$ cat src/rtl/semaforo_pkg.sv
// Shared types and helpers for the traffic-light monitor: lamp decode,
// monitor states, fault codes and the legal phase order.
package semaforo_pkg;

    typedef enum logic [2:0] {
        LAMP_OFF    = 3'd0,
        LAMP_RED    = 3'd1,
        LAMP_YELLOW = 3'd2,
        LAMP_GREEN  = 3'd3,
        LAMP_MULTI  = 3'd4
    } lamp_e;

    typedef enum logic [1:0] {
        ST_OFF   = 2'd0,
        ST_SYNC  = 2'd1,
        ST_TRACK = 2'd2,
        ST_MAINT = 2'd3
    } mon_state_e;

    typedef enum logic [2:0] {
        F_NONE        = 3'd0,
        F_MULTI       = 3'd1,
        F_DARK        = 3'd2,
        F_ILLEGAL_SEQ = 3'd3,
        F_SHORT       = 3'd4,
        F_LONG        = 3'd5
    } fault_e;

    function automatic lamp_e decode_lamp(input logic r, input logic y, input logic g);
        lamp_e l;
        case ({r, y, g})
            3'b000:  l = LAMP_OFF;
            3'b100:  l = LAMP_RED;
            3'b010:  l = LAMP_YELLOW;
            3'b001:  l = LAMP_GREEN;
            default: l = LAMP_MULTI;
        endcase
        return l;
    endfunction

    function automatic logic is_single(input lamp_e l);
        return (l == LAMP_RED) || (l == LAMP_YELLOW) || (l == LAMP_GREEN);
    endfunction

    // Only meaningful for a single lit lamp; anything else has no successor.
    function automatic lamp_e next_legal(input lamp_e l);
        lamp_e n;
        case (l)
            LAMP_RED:    n = LAMP_GREEN;
            LAMP_GREEN:  n = LAMP_YELLOW;
            LAMP_YELLOW: n = LAMP_RED;
            default:     n = LAMP_OFF;
        endcase
        return n;
    endfunction

endpackage

$ cat src/rtl/semaforo_phase_timer.sv
// Phase length counter with load/saturate and the SHORT/LONG comparisons
// of the running count against the programmed duration of the current lamp.
module semaforo_phase_timer #(
    parameter int WIDTH = 32,
    parameter int TOL   = 1
) (
    input  logic             clk,
    input  logic             rst_n,
    input  logic             clear_i,
    input  logic             load_i,
    input  logic [WIDTH-1:0] dur_i,
    output logic [WIDTH-1:0] cnt_o,
    output logic             short_o,
    output logic             long_o
);

    localparam logic [WIDTH:0] TOL_W = (WIDTH+1)'(TOL);

    logic [WIDTH-1:0] cnt_q, cnt_d;
    logic             long_done_q, long_done_d;
    logic [WIDTH:0]   cnt_ext, dur_ext, lo_bound, hi_bound;
    logic             over;

    // Bounds are one bit wider so dur+TOL cannot wrap and dur-TOL clamps at zero.
    always_comb begin
        cnt_ext     = {1'b0, cnt_q};
        dur_ext     = {1'b0, dur_i};
        lo_bound    = (dur_ext > TOL_W) ? (dur_ext - TOL_W) : '0;
        hi_bound    = dur_ext + TOL_W;
        over        = (dur_i != '0) && (cnt_ext > hi_bound);
        short_o     = (dur_i != '0) && (cnt_ext < lo_bound);
        long_o      = over && !long_done_q;
        cnt_d       = cnt_q;
        long_done_d = long_done_q;
        if (clear_i) begin
            cnt_d       = '0;
            long_done_d = 1'b0;
        end else if (load_i) begin
            cnt_d       = WIDTH'(1);
            long_done_d = 1'b0;
        end else begin
            if (cnt_q != '1) cnt_d = cnt_q + WIDTH'(1);
            if (over) long_done_d = 1'b1;
        end
    end

    always_ff @(posedge clk or negedge rst_n) begin
        if (!rst_n) begin
            cnt_q       <= '0;
            long_done_q <= 1'b0;
        end else begin
            cnt_q       <= cnt_d;
            long_done_q <= long_done_d;
        end
    end

    assign cnt_o = cnt_q;

endmodule

$ cat src/rtl/semaforo_monitor.sv
// Downstream checker for the traffic-light controller: lamp legality, phase
// order and dwell time, with sticky fault reporting and cycle statistics.
module semaforo_monitor
    import semaforo_pkg::*;
#(
    parameter int WIDTH  = 32,
    parameter int TOL    = 1,
    parameter int FCNT_W = 8
) (
    input  logic              clk,
    input  logic              rst_n,
    input  logic              maintenance,
    input  logic              red,
    input  logic              yellow,
    input  logic              green,
    input  logic [WIDTH-1:0]  red_duration,
    input  logic [WIDTH-1:0]  yellow_duration,
    input  logic [WIDTH-1:0]  green_duration,
    input  logic              clear_fault,
    output logic              fault,
    output logic [2:0]        fault_code,
    output logic [FCNT_W-1:0] fault_count,
    output logic [WIDTH-1:0]  cycle_count,
    output logic [WIDTH-1:0]  phase_len,
    output logic              phase_valid
);

    lamp_e             lamp, prev_lamp_q;
    mon_state_e        state_q, state_d;
    fault_e            ev_code;
    logic              checks_on, tracking, changed, prev_lit, cur_lit, lit_to_lit, legal;
    logic [WIDTH-1:0]  dur_sel, cnt;
    logic              t_short, t_long, t_clear;

    logic              fault_q, fault_d;
    logic [2:0]        fault_code_q, fault_code_d;
    logic [FCNT_W-1:0] fault_count_q, fault_count_d;
    logic [WIDTH-1:0]  cycle_count_q, cycle_count_d;
    logic [WIDTH-1:0]  phase_len_q, phase_len_d;
    logic              phase_valid_q, phase_valid_d;

    // The duration that matters is always that of the lamp registered last
    // cycle: it is the phase that is either still running or just ended.
    always_comb begin
        lamp       = decode_lamp(red, yellow, green);
        checks_on  = !maintenance && (state_q != ST_MAINT);
        tracking   = (state_q == ST_SYNC) || (state_q == ST_TRACK);
        changed    = (lamp != prev_lamp_q);
        prev_lit   = is_single(prev_lamp_q);
        cur_lit    = is_single(lamp);
        lit_to_lit = changed && prev_lit && cur_lit;
        legal      = (lamp == next_legal(prev_lamp_q));
        t_clear    = maintenance || (state_q == ST_MAINT);
        case (prev_lamp_q)
            LAMP_RED:    dur_sel = red_duration;
            LAMP_YELLOW: dur_sel = yellow_duration;
            LAMP_GREEN:  dur_sel = green_duration;
            default:     dur_sel = '0;
        endcase
    end

    semaforo_phase_timer #(
        .WIDTH (WIDTH),
        .TOL   (TOL)
    ) u_timer (
        .clk     (clk),
        .rst_n   (rst_n),
        .clear_i (t_clear),
        .load_i  (changed),
        .dur_i   (dur_sel),
        .cnt_o   (cnt),
        .short_o (t_short),
        .long_o  (t_long)
    );

    always_comb begin
        ev_code = F_NONE;
        if (checks_on) begin
            if (lamp == LAMP_MULTI)                                 ev_code = F_MULTI;
            else if (tracking && prev_lit && lamp == LAMP_OFF)      ev_code = F_DARK;
            else if (tracking && lit_to_lit && !legal)              ev_code = F_ILLEGAL_SEQ;
            else if (state_q == ST_TRACK && lit_to_lit && t_short)  ev_code = F_SHORT;
            else if (state_q == ST_TRACK && prev_lit && !changed && t_long)
                                                                    ev_code = F_LONG;
        end
    end

    // A MULTI sample loses track of where the phase began, so fall back to SYNC.
    always_comb begin
        state_d = state_q;
        if (maintenance) begin
            state_d = ST_MAINT;
        end else begin
            case (state_q)
                ST_OFF:   if (cur_lit) state_d = ST_SYNC;
                ST_SYNC: begin
                    if (lamp == LAMP_OFF)           state_d = ST_OFF;
                    else if (lit_to_lit && legal)   state_d = ST_TRACK;
                end
                ST_TRACK: begin
                    if (lamp == LAMP_OFF)           state_d = ST_OFF;
                    else if (lamp == LAMP_MULTI)    state_d = ST_SYNC;
                    else if (lit_to_lit && !legal)  state_d = ST_SYNC;
                end
                ST_MAINT: state_d = (lamp == LAMP_OFF) ? ST_OFF : ST_SYNC;
                default:  state_d = ST_OFF;
            endcase
        end
    end

    always_comb begin
        fault_d       = fault_q;
        fault_code_d  = fault_code_q;
        fault_count_d = fault_count_q;
        cycle_count_d = cycle_count_q;
        phase_len_d   = phase_len_q;
        phase_valid_d = 1'b0;
        if (ev_code != F_NONE) begin
            fault_d = 1'b1;
            if (!fault_q || clear_fault) fault_code_d = ev_code;
            if (fault_count_q != '1) fault_count_d = fault_count_q + FCNT_W'(1);
        end else if (clear_fault) begin
            fault_d      = 1'b0;
            fault_code_d = F_NONE;
        end
        if (checks_on && tracking && lit_to_lit) begin
            phase_len_d   = cnt;
            phase_valid_d = 1'b1;
        end
        if (checks_on && state_q == ST_TRACK && prev_lamp_q == LAMP_YELLOW &&
            lamp == LAMP_RED && ev_code == F_NONE)
            cycle_count_d = cycle_count_q + WIDTH'(1);
    end

    always_ff @(posedge clk or negedge rst_n) begin
        if (!rst_n) begin
            state_q       <= ST_OFF;
            prev_lamp_q   <= LAMP_OFF;
            fault_q       <= 1'b0;
            fault_code_q  <= '0;
            fault_count_q <= '0;
            cycle_count_q <= '0;
            phase_len_q   <= '0;
            phase_valid_q <= 1'b0;
        end else begin
            state_q       <= state_d;
            prev_lamp_q   <= lamp;
            fault_q       <= fault_d;
            fault_code_q  <= fault_code_d;
            fault_count_q <= fault_count_d;
            cycle_count_q <= cycle_count_d;
            phase_len_q   <= phase_len_d;
            phase_valid_q <= phase_valid_d;
        end
    end

    assign fault       = fault_q;
    assign fault_code  = fault_code_q;
    assign fault_count = fault_count_q;
    assign cycle_count = cycle_count_q;
    assign phase_len   = phase_len_q;
    assign phase_valid = phase_valid_q;

endmodule

$ cat config.mk
export PLATFORM = asap7
export DESIGN_NAME = semaforo_monitor
export DESIGN_NICKNAME = d
export VERILOG_FILES = /design/src/rtl/semaforo_pkg.sv /design/src/rtl/semaforo_phase_timer.sv /design/src/rtl/semaforo_monitor.sv
export SDC_FILE = /design/constraint.sdc
export NUM_CORES = 1
export LEC_CHECK = 0
export ABC_CLOCK_PERIOD_IN_PS = 1550
export BUFFER_PORTS_ARGS = -buffer_cell BUFx2_ASAP7_75t_R
export CORE_ASPECT_RATIO = 0.6
export CORE_UTILIZATION = 45
export CORNER = BC
export DETAILED_ROUTE_END_ITERATION = 10
export PLACE_DENSITY_LB_ADDON = 0.08
export SLEW_MARGIN = 15
export SYNTH_ARGS = -nofsm -noshare
export SYNTH_HDL_FRONTEND = slang
export SYNTH_HIERARCHICAL = 1
export SYNTH_MINIMUM_KEEP_SIZE = 0
export SYNTH_SLANG_ARGS = --single-unit
export TNS_END_PERCENT = 50
$ cat constraint.sdc
# times in ps, capacitances in fF
create_clock -name clk -period 1550 [get_ports clk]
set_input_delay 232.5 -clock clk [delete_from_list [all_inputs] [get_ports clk]]
set_output_delay 232.5 -clock clk [all_outputs]
set_load 1 [all_outputs]
---- After elaboration in Yosys (flattened, before gate mapping) ----
Index checks and enable logic that the tools add are counted.
storage, ports and cells
  word-level logic and storage cells ...... 118
  bits in registers ....................... 115
  bits of input ports ..................... 103
  output and inout port bits .............. 77
cells by class
  equal/unequal tests ..................... 22
  muxes and demuxes ....................... 31
  $add $sub $neg .......................... 5
  order comparisons ....................... 3
  reduce and logical (&&, ||, !) cells .... 47
operators with widths
  cell                   number
  $mux 32                3
  $pmux 32 s3            1
  $add 32x1->32 const B  2
  $add 32x1->33 const B  1
  $gt 32x33->1           1
  $lt 32x33->1           1
  $mux 33                1
  $sub 32x1->33 const B  1
  $gt 32x1->1 const B    1
  $ne 32x32->1 const B   1
  $reduce_bool 32->1     1
  $mux 3                 9
  $logic_and 1x1->1      23
  $eq 3x2->1 const B     5
  $mux 2                 7
  $pmux 3 s4             1
  $eq 3x1->1 const B     3
  $logic_not 3->1        3
  $reduce_bool 3->1      3
  $add 8x1->8 const B    1
  $ne 8x8->1 const B     1
  $pmux 2 s4             1
  $logic_or 1x1->1       7
  $mux 1                 7
  other kinds (16)       23

---- Longest topological paths before layout ----
Gate-level depths: netlist of run 1.
  depth in word-level cells ............... 16
  depth in mapped cells ................... 25
  depth with buffers taken out ............ 18

---- Hierarchy ----
Netlist of run 1, hierarchy kept.
by module, submodules not included
  module                sequential area each (µm²)  area each (µm²)  instances  cells an instance
  semaforo_phase_timer  12.510                      87.859           1          751
  semaforo_monitor      31.085                      80.336           1          606

---- Worst setup path before layout of run 1 ----
Ideal clock, no wire load.
  path type ............................... input port to flip-flop
  from .................................... input yellow_duration[7]
  to ...................................... register cycle_count_q[18], in the netlist cycle_count[18]
  path buffers ............................ 3
  slack ................................... 869.9 ps
  arrival time ............................ 664.6 ps
  required time ........................... 1534.5 ps
  library setup time ...................... 15.5 ps
  cell stages on the path ................. 21
  path through ............................ AND2x2 -> AO21x1 -> AO22x1 -> AND2x2 -> BUFx3 -> OR4x1 -> BUFx3 -> OR3x2 -> OR4x1 -> XOR2x2 -> AO221x1 -> OR4x1 -> AO21x1 -> OA211x2 -> AND2x4 -> AND3x1 -> OAI21x1 -> AND4x2 -> BUFx3 -> OA21x2 -> XNOR2x1
on the way
  elaborated cells between the ends (all ways) .. 21
  those cells by class .................... add/sub (2); order compare (3); mux (8); reduce/logical (8)
RTL lines
  item                                          line                        text
  from (decl)                                   semaforo_monitor.sv:17      input logic [WIDTH-1:0] yellow_duration,
  $pmux 32 s3 (*)                               semaforo_monitor.sv:54      case (prev_lamp_q)
  via dur_sel[7]                                semaforo_monitor.sv:32      logic [WIDTH-1:0] dur_sel, cnt;
  $sub 32x1->33 or $gt 32x1->1 (tied branches)  semaforo_phase_timer.sv:28  lo_bound = (dur_ext > TOL_W) ? (dur_ext - TOL_W) : '0;
  $mux 33                                       semaforo_phase_timer.sv:28
  $lt 32x33->1                                  semaforo_phase_timer.sv:31  short_o = (dur_i != '0) && (cnt_ext < lo_bound);
  $logic_and 1x1->1 (*)                         semaforo_phase_timer.sv:31
  via t_short                                   semaforo_monitor.sv:33      logic t_short, t_long, t_clear;
  $logic_and 1x1->1 (*)                         semaforo_monitor.sv:82      else if (state_q == ST_TRACK && lit_to_lit && t_short) ev_code = F_SHORT;
  $mux 3 (*)                                    semaforo_monitor.sv:82
  $mux 3 (*)                                    semaforo_monitor.sv:81      else if (tracking && lit_to_lit && !legal) ev_code = F_ILLEGAL_SEQ;
  $mux 3 (*)                                    semaforo_monitor.sv:80      else if (tracking && prev_lit && lamp == LAMP_OFF) ev_code = F_DARK;
  $mux 3 (*)                                    semaforo_monitor.sv:79      if (lamp == LAMP_MULTI) ev_code = F_MULTI;
  $mux 3 (*)                                    semaforo_monitor.sv:78      if (checks_on) begin
  $logic_not 3->1 (*)                           semaforo_monitor.sv:131     lamp == LAMP_RED && ev_code == F_NONE)
  $logic_and 1x1->1 (*)                         semaforo_monitor.sv:131
  to (signal assigned)                          semaforo_monitor.sv:151     cycle_count_q <= cycle_count_d;
  to (decl)                                     semaforo_monitor.sv:38      logic [WIDTH-1:0] cycle_count_q, cycle_count_d;
Mark *: on every way through the listed nets, which the timed path passes. The rest lies on a longest branch.
A chain may end at the register's enable or synchronous reset.

---- Final worst setup path of run 1 ----
  from .................................... register prev_lamp_q[0]
  to ...................................... register cycle_count_q[1], in the netlist cycle_count[1]
on the way
  elaborated cells between the ends (all ways) .. 42
  those cells by class .................... add/sub (2); order compare (3); eq/ne (5); mux (9); reduce/logical (23)
RTL lines
  item                                          line                        text
  from (decl)                                   semaforo_monitor.sv:28      lamp_e lamp, prev_lamp_q;
  from (signal assigned)                        semaforo_monitor.sv:147     prev_lamp_q <= lamp;
  $eq 3x2->1 or $eq 3x1->1 (tied branches)      semaforo_monitor.sv:54
  $pmux 32 s3 (*)                               semaforo_monitor.sv:54
  via dur_sel[5]                                semaforo_monitor.sv:32
  $sub 32x1->33 or $gt 32x1->1 (tied branches)  semaforo_phase_timer.sv:28
  $mux 33                                       semaforo_phase_timer.sv:28
  $lt 32x33->1                                  semaforo_phase_timer.sv:31
  $logic_and 1x1->1 (*)                         semaforo_phase_timer.sv:31
  via t_short                                   semaforo_monitor.sv:33
  $logic_and 1x1->1 (*)                         semaforo_monitor.sv:82
  $mux 3 (*)                                    semaforo_monitor.sv:82
  $mux 3 (*)                                    semaforo_monitor.sv:81
  $mux 3 (*)                                    semaforo_monitor.sv:80
  $mux 3 (*)                                    semaforo_monitor.sv:79
  $mux 3 (*)                                    semaforo_monitor.sv:78
  $logic_not 3->1 (*)                           semaforo_monitor.sv:131
  $logic_and 1x1->1 (*)                         semaforo_monitor.sv:131
Marks and branches as above.

==> results of run 1 <==
-- placed cells by master, fill, tap and decap left out, drive strengths merged, types with 51 or more instances in the layout --
cell type,count
BUF,206
INV,155
AND2,148
DFFASRHQN,115
TIEHI,115
AO21,97
XNOR2,71
AND3,66
OR3,57
OA21,51
-- per-stage QoR --
| stage | instances | setup slack, ps | hold slack, ps |
|---|---|---|---|
| after detailed placement | 1647 | 695 | 38.3 |
| after floorplan | 1470 | 870 | 36.9 |
| after global routing | 1679 | 709 | 39.0 |
| after CTS | 1679 | 755 | 38.5 |
| after global placement | 1647 | 703 | 37.8 |
| final | 1679 | 721 | 38.4 |
-- cell usage after synthesis, types with 9 or more instances --
master and n:
BUFx2 88, AND5x1 20, NAND2x1 43, AO32x1 9, OR2x2 35, XNOR2x1 33
AOI211x1 13, NAND3x1 11, NOR2x1 39, XNOR2x2 38, AND3x1 66, XOR2x2 19
AO22x1 35, OR5x1 13, NOR3x1 12, INVx1 146, AND2x2 147, OR4x1 44
AO21x1 97, AOI21x1 18, AO221x1 11, OA21x2 51, OR3x1 54, OA211x2 37
BUFx6f 12, OAI21x1 33, BUFx3 12, AND4x1 35, DFFASRHQNx1 115
-- final timing paths --
check | endpoint | slack (ps) | cells past startpoint
worst max-delay path | cycle_count[1]$_DFFE_PN0P_ | 721 | 19
worst min-delay path | fault_code[2]$_DFFE_PN0P_ | 38 | 1
worst max register to register | cycle_count[1]$_DFFE_PN0P_ | 721 | 19
worst min register to register | fault_code[2]$_DFFE_PN0P_ | 38 | 1
max in group asynchronous | prev_lamp_q[0]$_DFF_PN0_ | 1231 | 2
min in group asynchronous | phase_len[0]$_DFFE_PN0P_ | 187 | 1
-- power groups by stage --
stage	combinational, mW	sequential (mW)	clock, mW
floorplan	0.105	0.0895	0
global placement	0.120	0.0916	0
detailed placement	0.121	0.0914	0
CTS	0.121	0.0901	0.184
global route	0.126	0.0904	0.188
finish	0.122	0.0900	0.182
-- routing by layer --
layer | global-route usage (%) | vias up
M7 | 0 | -
M6 | 0 | 0
M5 | 1.82 | 0
M4 | 5.59 | 100
M3 | 14.8 | 1027
M2 | 32.1 | 7346
M1 | - | 5006
-- cell type report --
| type | count | area [um^2] | area share [%] |
|---|---|---|---|
| multi-input cells | 977 | 108 | 57.8 |
| well taps | 110 | 3.21 | 1.71 |
| clock buffers | 23 | 6.33 | 3.38 |
| inverters | 147 | 6.44 | 3.44 |
| tie cells | 115 | 5.03 | 2.68 |
| flip-flops and latches | 115 | 43.6 | 23.3 |
| repair buffers | 183 | 13.4 | 7.16 |
| clock inverters | 9 | 1.01 | 0.537 |
-- cell families (layout without fill, tap and decap cells) --
group,after synthesis,in the layout
xor+xnor,90,90
buf+inv,263,362
compound gates,340,340
other cells,2,115
flops,115,115
fa+ha+maj,7,7
simple gates,540,540
-- registers in the layout, summed over array words and instances (netlist names) --
name                 cells
u_timer/long_done_q      1
phase_len               32
cycle_count             32
fault                    1
u_timer/cnt_o           32
fault_code               3
fault_count              8
phase_valid              1
prev_lamp_q              3
state_q                  2
-- worst register-to-register path, stage delays in order, from the launching register on --
cell	delay, ps
DFFASRHQNx1	38
BUFx3	35
INVx2	71
AND2x2	65
AO22x1	37
AND2x2	35
OR4x1	61
OR3x1	36
OR3x1	75
OA211x2	67
AO221x1	25
OR4x1	27
OA211x2	24
OA211x2	23
AND2x4	15
AND3x1	13
OAI21x1	8
AND4x2	69
OA211x2	65
XNOR2x2	22
==> impl_metrics.csv, run 1 <==
group,metric,value,unit
worst_setup_path,cp-startpoint,"prev_lamp_q[0]$_DFF_PN0_",
timing,tns,0,ps
grt,overflow,0,
timing,skew,14.7,ps
worst_setup_path,startpoint_type,"flip-flop",
worst_setup_path,crit_family,"simple AND/OR/NAND/NOR gates",
synthesis,ys_warn_count,33,
run_status,outcome,"completed",
routing,viasPerCell,8.03,
clock_network,postCtsSetupBuffers,0,
floorplanning,coreArea,370,um^2
power,power_density,2100,nW/um^2
timing,drv_slew,0,
synthesis,syn_area_per_cell,0.124,um^2
routing,vias,13500,
timing,worstMarginPinSlew,193,ps
worst_setup_path,r2r-start,"prev_lamp_q[0]$_DFF_PN0_",
grt,grt_max_degree,65,
floorplanning,start_util,45.5,%
routing,wl_m4,614,um
synthesis,synthAdderAreaFrac,0.546,%
power,p_sw_share,33.8,%
worst_hold_path,hp-class,"reg -> reg",
clock_network,clockBufferDepth,2,
clock_network,numCtsBuffers,17,
worst_setup_path,slowest_stage,"OR3x1",
placement,place_area,180,um^2
grt,gr-usage-all-layers,10.9,%
worst_hold_path,min-delay-start,"fault_code[2]$_DFFE_PN0P_",
routing,ant_nets,0,
synthesis,async_flop_share,100,%
worst_setup_path,crit_buf_inv,2,
finish,drive_above_1_share,37.6,%
clock_network,htree_levels,4,
clock_network,cts_resized,0,
timing,fmax,1.21,GHz
routing,drt_wl_total,4210,um
clock_network,cts-root-buf,"BUFx8",
synthesis,ys_seq_elements,115,
worst_setup_path,cp_max_fo,45,
worst_setup_path,critPathMostFrequentCell,"OA211x2",
synthesis,ys_seq_area_share,25.9,%
clock_network,cts_tree,"done",
routing,highest_layer,"M5",
synthesis,synth_ff_type,"DFFASRHQNx1",
clock_network,hold_buffers,0,
timing,min_period,829,ps
job,drv_cap,0,
worst_setup_path,critPathMaxStageDelay,75,ps
power,intPower,0.261,mW
grt,grt_pass1_vias,11300,
clock_network,cts.sinks,115,
floorplanning,ios,180,
clock_network,path_clk_slew,10,ps
floorplanning,fp.dieH,17.0,um
power,power.leakage,122,nW
power,ir_drop,0.00123,V
timing,setup_violations,0,
synthesis,syn_area,168,um^2
worst_setup_path,setup.worst_path.end_class,"flip-flop",
worst_setup_path,cp_cell_sequence,"BUFx3 -> INVx2 -> AND2x2 -> AO22x1 -> AND2x2 -> OR4x1 -> OR3x1 -> OR3x1 -> OA211x2 -> AO221x1 -> OR4x1 -> OA211x2 -> OA211x2 -> AND2x4 -> AND3x1 -> OAI21x1 -> AND4x2 -> OA211x2 -> XNOR2x2",
finish,antenna_cells,0,
synthesis,synth-compound-area-share,23.6,%
grt,grt_pass1_wl,6310,um
timing,period_share,53.5,%
routing,drt_pass1_iterations,4,
routing,drc,0,
finish,final_area,187,um^2
floorplanning,row_count,55,
power,power.switching,0.133,mW
synthesis,synth_xor_xnor_area_share,8.87,%
synthesis,synth_area_leaders,"DFFASRHQNx1 26%, AND2x2 7.6%, AO21x1 5.0%",
synthesis,synthCells,1357,
timing,hold_violations,0,
timing,rsz0062_at_grt,"false",
clock_network,clkLatencyLatePin,67,ps
synthesis,synth_top_area_cell,"DFFASRHQNx1",
timing,slew_headroom,39.7,%
placement,gp_congestion,0.598,
placement,io_buffers,179,
worst_setup_path,path_class,"reg -> reg",
finish,final_core_util,50.7,%
power,p_seq_share,22.8,%
floorplanning,dieArea,458,um^2
placement,dp_hpwl,3280,um
floorplanning,die_x,27.0,um
finish,area_growth,11.4,%
routing,first_iter_violations,441,
power,comb_power_share,30.9,%
routing,dr_wl_m3,1480,um
finish,fillers,2045,
synthesis,ys_types,55,
finish,fin_nets,1659,
power,clkPwrFrac,46.3,%
routing,wl_m2,2040,um
worst_setup_path,arrival,871,ps
synthesis,netlist.area_leader.share,25.9,%
routing,wl_per_cell,2.51,um
power,fin_total_pwr,0.394,mW
worst_setup_path,cp.required,1592,ps
synthesis,synth-simple-area-share,31.4,%
synthesis,synth_comb_area_leader,"simple AND/OR/NAND/NOR gates",
Note: power is estimated with default switching activity, not from simulation.
==> inputs of run 2 (changes only) <==
--- a/config.mk
+++ b/config.mk
@@ -5,7 +5,8 @@
 export SDC_FILE = /design/constraint.sdc
 export NUM_CORES = 1
 export LEC_CHECK = 0
-export ABC_CLOCK_PERIOD_IN_PS = 1550
+export ABC_AREA = 1
+export ABC_CLOCK_PERIOD_IN_PS = 740
 export BUFFER_PORTS_ARGS = -buffer_cell BUFx2_ASAP7_75t_R
 export CORE_ASPECT_RATIO = 0.6
 export CORE_UTILIZATION = 45
==> constraint.sdc (replaced) <==
# times in ps, capacitances in fF
create_clock -name clk -period 740 [get_ports clk]
set_input_delay 111 -clock clk [delete_from_list [all_inputs] [get_ports clk]]
set_output_delay 111 -clock clk [all_outputs]
set_load 1 [all_outputs]
==> impl_metrics.csv, run 2 <==
group,metric,value,unit
floorplanning,dieArea,507,um^2
grt,gr-usage-all-layers,11.7,%
clock_network,cts_tree,"done",
finish,regArea,43.6,um^2
timing,period_share,95.2,%
finish,fillers,2302,
clock_network,htree_levels,4,
placement,gp_congestion,0.622,
placement,dp_hpwl,4090,um
floorplanning,die_x,28.4,um
timing,fmax,1.42,GHz
power,power.leakage,127,nW
worst_setup_path,arrival,750,ps
synthesis,ys_seq_elements,115,
placement,io_buffers,179,
routing,first_iter_violations,329,
timing,hold_violations,0,
clock_network,cts.sinks,115,
synthesis,synth_most_common_cell,"NAND2x1",
timing,slew_headroom,44.0,%
synthesis,syn_area,188,um^2
synthesis,netlist.area_leader.share,23.2,%
worst_setup_path,path_class,"reg -> reg",
routing,wl_per_cell,2.46,um
routing,viasPerCell,7.41,
floorplanning,row_count,58,
floorplanning,coreArea,413,um^2
floorplanning,fp.dieH,17.8,um
synthesis,synth_area_leaders,"DFFASRHQNx1 23%, NAND2x1 14%, NOR2x1 8.9%",
finish,layout_common_cells,"293 x NAND2x1, 230 x INVx1, 191 x NOR2x1",
worst_setup_path,startpoint_type,"flip-flop",
timing,tns,0,ps
finish,final_core_util,52.0,%
grt,grt_pass1_wl,7370,um
finish,antenna_cells,0,
clock_network,cts-root-buf,"BUFx8",
synthesis,synth_ff_type,"DFFASRHQNx1",
power,power_density,4100,nW/um^2
grt,grt_max_degree,109,
synthesis,ys_types,38,
grt,overflow,0,
worst_setup_path,setup.worst_path.end_class,"flip-flop",
routing,drc,0,
routing,drt_wl_total,4990,um
job,drv_cap,0,
timing,setup_violations,0,
timing,rsz0062_at_grt,"false",
synthesis,ys_seq_area_share,23.2,%
clock_network,clkLatencyLatePin,63,ps
clock_network,postCtsSetupBuffers,0,
synthesis,async_flop_share,100,%
finish,area_growth,14.0,%
worst_hold_path,hp-class,"reg -> reg",
clock_network,path_clk_slew,12,ps
routing,vias,15100,
timing,drv_slew,0,
finish,drive_above_1_share,23.7,%
synthesis,synthCells,1619,
synthesis,syn_area_per_cell,0.116,um^2
timing,skew,7.01,ps
finish,multi_input_area,128,um^2
finish,fin_nets,1977,
synthesis,synthTopCellsByCount,"293 x NAND2x1, 230 x INVx1, 191 x NOR2x1",
floorplanning,start_util,45.6,%
timing,worstMarginPinSlew,179,ps
finish,final_common_cell,"NAND2x1",
timing,min_period,705,ps
routing,drt_pass1_iterations,4,
worst_setup_path,cp_max_fo,33,
routing,ant_nets,0,
run_status,outcome,"completed",
floorplanning,ios,180,
worst_setup_path,cp.required,786,ps
worst_setup_path,r2r_slack,35,ps
power,ir_drop,0.00241,V
grt,grt_pass1_vias,12900,
clock_network,cts_resized,0,
synthesis,synth_top_area_cell,"DFFASRHQNx1",
clock_network,numCtsBuffers,17,
clock_network,hold_buffers,0,
synthesis,ys_warn_count,33,
clock_network,clockBufferDepth,2,
run 2: cell types whose count changed in the layout (fill, tap and decap cells not counted), moves of 49 or more:
cell	before	now
AOI21x1	18	67
NAND2x1	43	293
OR3x1	54	2
AND2x2	147	40
OAI21x1	33	103
INVx1	146	230
XOR2x2	19	102
NOR2x1	39	191
run 2: logic make-up (layout without fill, tap and decap cells):
logic type      after synthesis  after routing  synth area share, %
simple gates                757            757                 39.3
compound gates              315            315                 18.7
other cells                   2            115               0.0465
xor+xnor                    107            107                 9.14
fa+ha+maj                    11             11                0.767
flops                       115            115                 23.2
buf+inv                     312            467                 8.87
run 2: per-layer routing:
metal / global-route usage, % / up-vias / wire length [um]
M1: - / 5604 / -
M2: 33.8 / 8291 / 2360
M4: 5.82 / 110 / 695
M3: 17.3 / 1056 / 1850
M7: 0 / - / 0
M5: 1.76 / 0 / 80
M6: 0 / 0 / 0
run 2: cell type report:
| type | count | share of cell area [%] |
|---|---|---|
| clock buffer | 17 | 2.47 |
| clock inverter | 15 | 1.46 |
| inverter | 239 | 4.95 |
| multi-input combinational | 1190 | 59.6 |
| sequential | 115 | 20.3 |
| tap | 146 | 1.98 |
| tie | 115 | 2.34 |
| timing repair buffer | 196 | 6.92 |
run 2: per-stage QoR:
step           std cells  hold slack (ps)  total power, mW  cell area, um^2  setup WS [ps]
4_1_cts             2032             38.8            0.884              214           45.3
6_report            2033             39.0            0.881              215           35.4
2_1_floorplan       1732             36.9            0.451              193            174
3_3_place_gp        2000             38.2            0.504              206           60.7
5_1_grt             2033             40.2            0.909              215           20.5
3_5_place_dp        2000             38.6            0.506              206           51.2
run 2: final timing paths:
kind                                                  to                      start  depth (start not counted)
min                            fault_code[0]$_DFFE_PN0P_  fault_code[0]$_DFFE_PN0P_                          1
max reg2reg                  cycle_count[23]$_DFFE_PN0P_   prev_lamp_q[0]$_DFF_PN0_                         27
min reg2reg                    fault_code[0]$_DFFE_PN0P_  fault_code[0]$_DFFE_PN0P_                          1
max                          cycle_count[23]$_DFFE_PN0P_   prev_lamp_q[0]$_DFF_PN0_                         27
max in group asynchronous  u_timer/cnt_o[12]$_DFFE_PN0P_                      rst_n                          3
min in group asynchronous    cycle_count[26]$_DFFE_PN0P_                      rst_n                          1
run 2: worst max-delay path, cell delays in order (launching register included):
cell,delay (ps)
DFFASRHQNx1,54
INVx1,15
AND3x1,61
AO221x1,60
NAND2x1,38
NOR2x1,21
NAND3x1,29
NOR2x1,34
XOR2x2,37
XOR2x2,27
NAND2x1,13
OR2x2,21
NOR2x1,9
NAND2x1,8
NOR2x1,10
OAI21x1,12
NOR2x1,13
NAND3x1,13
NOR2x1,15
NOR2x1,9
INVx1,9
OAI21x1,19
INVx2,16
NOR2x2,14
NAND2x2,49
BUFx3,33
NAND2x1,9
NAND2x1,10
run 2: where the power goes:
part / internal [mW] / switching [mW]
Combinational: 0.130 / 0.211
Sequential: 0.153 / 0.0107
Clock: 0.224 / 0.152
Total: 0.507 / 0.373
